[config.mk]
export PLATFORM = asap7
export DESIGN_NAME = hazard_fwd_unit
export DESIGN_NICKNAME = d
export VERILOG_FILES = /design/src/rtl/hazard_fwd_unit.sv
export SDC_FILE = /design/constraint.sdc
export NUM_CORES = 1
export LEC_CHECK = 0
export ABC_AREA = 1
export ABC_CLOCK_PERIOD_IN_PS = 250
export BUFFER_PORTS_ARGS = -buffer_cell BUFx2_ASAP7_75t_R
export CAP_MARGIN = 20
export CORE_MARGIN = 1
export CORE_UTILIZATION = 30
export CORNER = BC
export DETAILED_ROUTE_END_ITERATION = 10
export PLACE_DENSITY = 0.53
export SYNTH_ARGS = -nofsm -noshare
export SYNTH_HDL_FRONTEND = slang
export SYNTH_SLANG_ARGS = --single-unit
[constraint.sdc]
# times in ps, capacitances in fF
create_clock -name clk -period 250 [get_ports clk]
set_clock_uncertainty 10 [all_clocks]
set_input_delay 12.5 -clock clk [delete_from_list [all_inputs] [get_ports clk]]
set_output_delay 12.5 -clock clk [all_outputs]
set_load 0.5 [all_outputs]
[src/rtl/hazard_fwd_unit.sv]
// Load-use stall, IF/ID flush and per-operand forwarding selects from a shadow pipeline of destination metadata.
// Latency: stall/flush/selects are combinational (zero cycles); the shadow pipeline and counters update on each clk edge.
// Backpressure: stall holds PC and IF/ID and injects a bubble into stage 1; later stages always advance.
module hazard_fwd_unit #(
  parameter int REG_AW     = 5,
  parameter int FWD_DEPTH  = 2,
  parameter int LOAD_STAGE = 2,
  parameter int CNT_W      = 16,
  localparam int SEL_W     = $clog2(FWD_DEPTH + 1)
) (
  input  logic              clk,
  input  logic              reset,
  input  logic              id_valid,
  input  logic [REG_AW-1:0] id_rs,
  input  logic [REG_AW-1:0] id_rt,
  input  logic              id_read_rs,
  input  logic              id_read_rt,
  input  logic [REG_AW-1:0] id_dst,
  input  logic              id_regwr,
  input  logic              id_load,
  input  logic              redirect,
  output logic              stall,
  output logic              flush_ifid,
  output logic [SEL_W-1:0]  fwd_sel_a,
  output logic [SEL_W-1:0]  fwd_sel_b,
  output logic [CNT_W-1:0]  stall_cnt,
  output logic [CNT_W-1:0]  flush_cnt
);

  // Shadow entry k mirrors the instruction k stages past decode.
  logic [FWD_DEPTH:1]             e_v;
  logic [FWD_DEPTH:1]             e_wr;
  logic [FWD_DEPTH:1]             e_ld;
  logic [FWD_DEPTH:1][REG_AW-1:0] e_dst;

  logic [SEL_W-1:0] sel_a;
  logic [SEL_W-1:0] sel_b;
  logic             hz_a;
  logic             hz_b;

  // Scan oldest to youngest so the youngest eligible producer overwrites the select last.
  always_comb begin
    sel_a = '0;
    sel_b = '0;
    hz_a  = 1'b0;
    hz_b  = 1'b0;
    for (int k = FWD_DEPTH; k >= 1; k--) begin
      if (e_v[k] && e_wr[k] && (e_dst[k] == id_rs) && (id_rs != '0)) begin
        if (!e_ld[k] || (k >= LOAD_STAGE)) sel_a = SEL_W'(k);
        if (e_ld[k] && (k < LOAD_STAGE))   hz_a  = 1'b1;
      end
      if (e_v[k] && e_wr[k] && (e_dst[k] == id_rt) && (id_rt != '0)) begin
        if (!e_ld[k] || (k >= LOAD_STAGE)) sel_b = SEL_W'(k);
        if (e_ld[k] && (k < LOAD_STAGE))   hz_b  = 1'b1;
      end
    end
  end

  // A stall defers the redirect: the branch operands are not ready, decode re-presents it.
  always_comb begin
    stall      = id_valid & ((id_read_rs & hz_a) | (id_read_rt & hz_b));
    flush_ifid = redirect & ~stall;
    fwd_sel_a  = id_valid ? sel_a : '0;
    fwd_sel_b  = id_valid ? sel_b : '0;
  end

  // Shadow pipeline: bubble into stage 1 on stall or empty decode, older stages always shift.
  always_ff @(posedge clk or posedge reset) begin
    if (reset) begin
      e_v   <= '0;
      e_wr  <= '0;
      e_ld  <= '0;
      e_dst <= '0;
    end else begin
      if (id_valid && !stall) begin
        e_v[1]   <= 1'b1;
        e_dst[1] <= id_dst;
        e_wr[1]  <= id_regwr;
        e_ld[1]  <= id_load;
      end else begin
        e_v[1]   <= 1'b0;
        e_dst[1] <= '0;
        e_wr[1]  <= 1'b0;
        e_ld[1]  <= 1'b0;
      end
      for (int k = 2; k <= FWD_DEPTH; k++) begin
        e_v[k]   <= e_v[k-1];
        e_dst[k] <= e_dst[k-1];
        e_wr[k]  <= e_wr[k-1];
        e_ld[k]  <= e_ld[k-1];
      end
    end
  end

  // Saturating performance counters.
  always_ff @(posedge clk or posedge reset) begin
    if (reset) begin
      stall_cnt <= '0;
      flush_cnt <= '0;
    end else begin
      if (stall && (stall_cnt != '1))      stall_cnt <= stall_cnt + 1'b1;
      if (flush_ifid && (flush_cnt != '1)) flush_cnt <= flush_cnt + 1'b1;
    end
  end

endmodule
Yosys cells after proc, flatten, opt, wreduce, memory -nomap -nowiden
Cells that the tools add are included.

storage, ports and cells
  register bits after elaboration = 47
  output and inout bits = 38
  input bits = 23

cells by class
  bitwise logic cells = 6
  equality and inequality tests = 6
  $add $sub $neg = 2
  reductions and logical operators = 16
  multiplexer cells = 15

operators by type and width
  kind                   count
  $add 16x1->16 const B  2
  $ne 16x16->1 const B   2
  $eq 5x5->1             4
  $mux 2                 8
  $logic_and 1x1->1      13
  $reduce_bool 5->1      2
  $mux 1                 6
  $mux 5                 1
  $and 1x1->1            4
  $logic_not 1->1        1
  $not 1->1              1
  $or 1x1->1             1

Depth between registers and ports, before layout
Gate-level depths: netlist (run 1).

  depth after elaboration = 10
  depth in mapped cells = 12
  gate-level depth less buffers = 10

Least setup slack after synthesis (run 1)
Ideal clock, no wire load.

  kind = flip-flop to flip-flop
  from = reg flush_cnt[0]
  to = reg flush_cnt[7]
  stages on the path, launching flop included = 10
  data required time = 225.0 ps
  setup slack = 22.4 ps
  clock period less this slack = 227.6 ps
  buffers on the path = 1
  arrival time = 202.6 ps
  setup time = 15.0 ps
  path through = DFFASRHQNx1 NOR2x2 NAND3x2 NOR2x2 NAND2x2 NOR3x2 NAND3x2 BUFx6f NAND3x1 NAND2x1

on the way
  cells in the longest elaborated chain, start to end = 2

ends and longest elaborated chain
  element                                                line  source
  start: declaration                                     27    output logic [CNT_W-1:0] flush_cnt
  start signal: assignment                               102   if (flush_ifid && (flush_cnt != '1)) flush_cnt <= flush_cnt + 1'b1;
  branches (longest 2 deep; another with $add 16x1->16)  n/a

Parallel ways; which one is timed is not known.
A chain may end at the register's enable or synchronous reset.

Final worst setup path (run 1)
  from = reg e_dst[4] (netlist bit)
  to = reg flush_cnt[8]

on the way
  cells in the longest elaborated chain, start to end = 10

ends and longest elaborated chain
  element                                                   line    source
  start: declaration                                        34      logic [FWD_DEPTH:1][REG_AW-1:0] e_dst;
  start signal: indexed assignment                          88      e_dst[k] <= e_dst[k-1];
  $eq 5x5->1, on equally long branches                      48, 52
  $logic_and 1x1->1, on equally long branches (2 in a row)  48, 52
  $mux 1, on equally long branches                          48, 52
  $and 1x1->1                                               61      stall = id_valid & ((id_read_rs & hz_a) | (id_read_rt & hz_b));
  $or 1x1->1 *                                              61
  $and 1x1->1 *                                             61
  $not 1->1 *                                               62      flush_ifid = redirect & ~stall;
  $and 1x1->1 *                                             62
  $logic_and 1x1->1 *                                       102

Every way passes the cells marked *; elsewhere a longest branch is shown, timed or not.

==> run summary, run 1 <==
FF+latch area: 17.8 µm²
Min Tclk post-route: 243 ps
Layout Nets: 525
Length of the first detailed-routing pass in iterations: 3
CTS sink count: 47
Arrival time at the worst endpoint: 265 ps
Most frequent cells in the layout: BUFx2, INVx1, DFFASRHQNx1, TIEHIx1, NAND2x1
Layout area overhead: 25.2%
Largest net degree at the start of global routing: 48
GP Congestion: 0.507
Period utilisation layout: 97.3%
CTS root buf: BUFx4
Boundary Pins: 61
Multi-input gate area: 28.7 µm²
Max VDD drop: 2560 µV
FMAX: 4110 MHz
CTS buffer count: 5
Seq/Total Area, Yosys: 35.1%
GRT Util Overall: 5.77%
Crit start category: flop
Yosys warns: 1
Core footprint: 164 µm²
First-pass GRT wire length: 1.65 mm
Synth top area cells: DFFASRHQNx1, NAND3x1, XOR2x2
Max-Cap Viols: 0
Cell Int Power: 0.403 mW
Clk pwr share: 28.9%
Final HPWL DP: 755 µm
Layout cell share with drive strength beyond 1: 36.4%
Placed Cells: 551
Port bufs: 60
RSZ-0062 raised after global routing: true
Leak: 35.4 nW
CTS tree: built
Starting Density: 30.9%
Die Span Y: 15.0 µm
Switching fraction of total power: 35.3%
Synth Area per Inst: 0.145 µm²
Placed instance area: 59.6 µm²
Slew Viols, Final: 0
Vias: 3,471
Number of remaining DRC errors: 0
Crit Path Class: flop to flop
CTS H-tree lvls: 2
Max-slew headroom: 63.9%
Final setup fails: 0
Switching power: 0.220 mW
Maximum clock path buffer count: 2
Die ar.: 225 µm²
Sequential power share: 39.1%
Final Non-Filler Cells: 597
Top cell type by total area after synthesis: DFFASRHQNx1
Horiz. Die Dim: 15.0 µm
Status: completed
Final Hold Vio Count: 0
PD cells: 9780 mW/mm²
GR Overflow Total: 0
Clock Latency Late Sink: 44 ps
Synth Register Bits: 47
Worst min-delay path class: input pin to async pin
ANT cells: 0
Synth top area share: 35.1%
CP Max Fanout: 10
DR WL/cell: 1.72 µm
Worst Path Required: 271 ps
Post-Syn Area: 50.8 µm²
Final instance area: 63.6 µm²
Vias/cell: 5.81
Comb pwr share: 32.0%
Post-route ant nets: 0
Reg clk slew, reported paths: 19 ps
Worst-margin pin slew: 115 ps
Final Routed Wirelength: 1.03 mm
Fillers: 846
Vias in the first global route: 3,358
Row Count: 47
Iter 0 DRT Violations: 41
Unique masters post-synth: 33
Syn Inst Count: 350
CP endpoint kind: flop
Most common cell after layout, fill and taps aside: BUFx2
Worst Hold Slack: 1.35 ps
[cells in the mapped netlist (all sizes together)]
cell and instances:
OR4 1, AND4 3, NOR2 39, BUF 10, XOR2 27, AO21 1
TIEHI 1, OAI22 1, XNOR2 6, AND5 2, INV 59, DFFASRHQN 47
AND2 4, AOI22 3, NAND2 49, OR2 1, OA21 1, AOI21 14
NAND3 31, NOR3 8, AND3 8, OA22 3, OAI21 31
[final timing paths]
kind                       startpoint      endpoint  slack, ps  cells past startpoint
min                             reset  stall_cnt[9]          1                      4
min reg2reg                   e_wr[1]       e_wr[2]         25                      1
max                          e_dst[4]  flush_cnt[8]          7                     12
max in group asynchronous       reset      e_dst[7]        202                      4
min in group clk            id_dst[1]      e_dst[1]          2                      5
max reg2reg                  e_dst[4]  flush_cnt[8]          7                     12
[area by class of cell]
cell class | count | share of cell area [%]
Timing Repair Buffer | 109 | 13.5
Tap cell | 94 | 4.31
Sequential cell | 47 | 28.0
Inverter | 59 | 4.35
Multi-Input combinational cell | 233 | 45.2
Tie cell | 47 | 3.23
Clock buffer | 8 | 1.40
[per-layer routing]
metal	track usage [%]	wire length, µm	vias up
M4	2.26	68	40
M1	-	-	1352
M6	0	0	0
M7	0	0	-
M2	13.2	431	1948
M5	1.77	35	0
M3	11.1	490	131
[cell families (layout without fill, tap and decap cells)]
| family | count (synthesis) | count (layout) | share of synthesized area, % |
|---|---|---|---|
| compound gates | 54 | 54 | 12.7 |
| xor+xnor | 33 | 33 | 10.4 |
| buf+inv | 69 | 176 | 8.32 |
| flops | 47 | 47 | 35.1 |
| other cells | 1 | 47 | 0.0861 |
| simple gates | 146 | 146 | 33.4 |
[power groups by stage]
stage	Clock, mW	Sequential (mW)	Combinational (mW)
global placement	0	0.250	0.182
finish	0.180	0.244	0.199
global route	0.194	0.245	0.210
CTS	0.186	0.244	0.200
floorplan	0	0.248	0.145
detailed placement	0	0.250	0.184
[critical path, stage by stage (launching register included)]
cell	delay, ps
DFFASRHQNx1	52
BUFx3	20
NOR2x1	9
NOR2x1	9
NAND2x1	11
NOR2x1	13
NAND3x1	19
NAND2x1	9
AOI21x1	16
BUFx3	21
BUFx12f	17
NAND3x1	9
NAND2x1	9
[timing repair]
| item | 4_1_cts | 5_1_grt |
|---|---|---|
| hold buffers | 26 | 0 |
| setup buffers | 10 | 4 |
| endpoints found under the hold margin | 55 | 0 |
| resized for setup | 6 | 1 |
| setup endpoints to repair | 3 | 19 |
| pin swaps | 10 | 14 |
[sequential cells by signal (all words and copies together) (netlist names)]
register	flops
flush_cnt	16
stall_cnt	16
e_dst	10
e_v	2
e_wr	2
e_ld	1
[through the flow]
step	setup TNS (ps)	setup WS, ps	util [%]	total power, mW
floorplan	0	22.4	-	0.393
global placement	0	17.1	36.2	0.432
detailed placement	0	13.0	36.2	0.434
CTS	-12.8	-5.22	38.7	0.630
global route	-3.08	-2.54	38.7	0.649
finish	0	6.85	38.7	0.622
Power figures use the tool's default switching activity.
==> run 2: changes to the inputs <==
--- a/config.mk
+++ b/config.mk
@@ -12,6 +12,7 @@
 export CORE_MARGIN = 1
 export CORE_UTILIZATION = 30
 export CORNER = BC
+export CTS_BUF_LIST = BUFx2_ASAP7_75t_R
 export DETAILED_ROUTE_END_ITERATION = 10
 export PLACE_DENSITY = 0.53
 export SYNTH_ARGS = -nofsm -noshare
==> run 2 against run 1 <==
Against the previous run: die area unchanged; critical path type unchanged; maximum frequency decreased by 1.7%; clock-buffer cell count decreased by 1; core utilization increased by 0.53 points; non-clock buffer count increased by 10; final cell count increased by 1.7%; critical path depth decreased by 3.
==> run summary, run 2 (synthesis results as in run 1) <==
Placed instance area: 59.6 µm² (unchanged)
Most common cell after layout, fill and taps aside: BUFx2 (unchanged)
Final HPWL DP: 755 µm (unchanged)
Port bufs: 60 (unchanged)
Arrival time at the worst endpoint: 268 ps (was 265 ps)
Die ar.: 225 µm² (unchanged)
Crit Path Class: flop to flop (unchanged)
CTS root buf: BUFx2 (was BUFx4)
Vias: 3,502 (was 3,471)
Final Routed Wirelength: 1.03 mm (about the same)
Status: completed (unchanged)
CTS H-tree lvls: 2 (unchanged)
Row Count: 47 (unchanged)
FMAX: 4040 MHz (was 4110 MHz)
Worst Hold Slack: 2.66 ps (was 1.35 ps)
Vias/cell: 5.77 (was 5.81)
Layout area overhead: 26.9% (was 25.2%)
Reg clk slew, reported paths: 30 ps (was 19 ps)
CTS sink count: 47 (unchanged)
Max-Cap Viols: 0 (unchanged)
Final instance area: 64.5 µm² (was 63.6 µm²)
Boundary Pins: 61 (unchanged)
CTS buffer count: 5 (unchanged)
Post-route ant nets: 0 (unchanged)
Number of remaining DRC errors: 0 (unchanged)
Final setup fails: 0 (unchanged)
Length of the first detailed-routing pass in iterations: 4 (was 3)
CTS tree: built (unchanged)
DR WL/cell: 1.70 µm (was 1.72 µm)
Max-slew headroom: 62.4% (was 63.9%)
Largest net degree at the start of global routing: 48 (unchanged)
Clock Latency Late Sink: 43 ps (was 44 ps)
Layout Nets: 535 (was 525)
Slew Viols, Final: 0 (unchanged)
Worst-margin pin slew: 120 ps (was 115 ps)
CP endpoint kind: flop (unchanged)
First-pass GRT wire length: 1.65 mm (unchanged)
Pwr Total: 0.579 mW (was 0.622 mW)
ANT cells: 0 (unchanged)
Min Tclk post-route: 247 ps (was 243 ps)
Most frequent cells in the layout: BUFx2, INVx1, DFFASRHQNx1, TIEHIx1, NAND2x1 (unchanged)
GRT Util Overall: 5.78% (was 5.77%)
Post-route setup TNS: 0 ps (unchanged)
Die Span Y: 15.0 µm (unchanged)
Vias in the first global route: 3,380 (was 3,358)
GR Overflow Total: 0 (unchanged)
PD cells: 8980 mW/mm² (was 9780 mW/mm²)
Layout cell share with drive strength beyond 1: 37.8% (was 36.4%)
RSZ-0062 raised after global routing: true (unchanged)
Pre-CTS setup slack: 13.0 ps (unchanged)
Final Hold Vio Count: 0 (unchanged)
CP Max Fanout: 16 (was 10)
Horiz. Die Dim: 15.0 µm (unchanged)
Crit start category: flop (unchanged)
Starting Density: 30.9% (unchanged)
Maximum clock path buffer count: 2 (unchanged)
GP Congestion: 0.507 (unchanged)
Worst min-delay path class: input pin to flop (was input pin to async pin)
Final WS setup: 2.66 ps (was 6.85 ps)
Worst Path Required: 271 ps (about the same)
Largest registers: flush_cnt (16), stall_cnt (16), e_dst (10) (unchanged)
Iter 0 DRT Violations: 66 (was 41)
Max VDD drop: 2590 µV (was 2560 µV)
Core footprint: 164 µm² (unchanged)
Period utilisation layout: 98.9% (was 97.3%)
Leak: 36.5 nW (was 35.4 nW)
run 2: changes by cell type in the layout (fill, tap and decap cells not counted), sizes merged:
| cell | previous run | this run |
|---|---|---|
| INV | 59 | 60 |
| BUF | 117 | 126 |
run 2: path summary, 6_finish.rpt:
kind | startpoint | to | slack [ps] | depth (start not counted)
setup / recovery | e_dst[2] | flush_cnt[1] | 3 | 9
setup reg to reg | e_dst[2] | flush_cnt[1] | 3 | 9
min in group asynchronous | reset | stall_cnt[9] | 9 | 5
hold / removal | id_dst[4] | e_dst[4] | 3 | 5
max in group asynchronous | reset | e_dst[7] | 187 | 5
hold reg to reg | e_wr[1] | e_wr[2] | 24 | 1
run 2: metal layers:
metal	vias to the layer above	wire (µm)	global-route usage [%]
M7	-	0	0
M4	38	65	2.26
M1	1372	-	-
M5	0	36	1.86
M2	1963	434	13.1
M6	0	0	0
M3	129	493	11.1
run 2: timing repair:
item / CTS / global route
gates resized for setup: 6 / 7
setup buffers: 10 / 7
hold buffers: 28 / 3
endpoints found under the hold margin: 55 / 3
gates cloned: 0 / 1
pin swaps: 11 / 17
endpoints found under the setup margin: 3 / 24
run 2: metrics by stage:
stage | std cells | utilization [%]
detailed placement | 551 | 36.2
floorplan | 396 | -
finish | 607 | 39.2
global route | 607 | 39.2
CTS | 597 | 38.6
global placement | 551 | 36.2
run 2: report_power, final:
group	internal (mW)	switching, mW	total [mW]
Sequential	0.221	0.0221	0.243
Combinational	0.0986	0.103	0.202
Clock	0.0387	0.0950	0.134
Total	0.359	0.221	0.579
run 2: final cells by class:
cell class / count / area (µm²)
Inverter: 59 / 2.77
Clock inverter: 1 / 0.0583
Timing Repair Buffer: 119 / 9.74
Tap cell: 94 / 2.74
Fill cell: 861 / 100
Tie cell: 47 / 2.06
Clock buffer: 7 / 0.510
Sequential cell: 47 / 17.8
Multi-Input combinational cell: 233 / 28.8
run 2: critical path: stages, from the launching register on:
cell	delay, ps
DFFASRHQNx1	57
XNOR2x2	31
NOR2x1	8
NAND2x1	9
BUFx3	16
NOR3x1	11
OAI21x1	19
NAND2x2	40
OAI21x1	14
NAND2x1	12
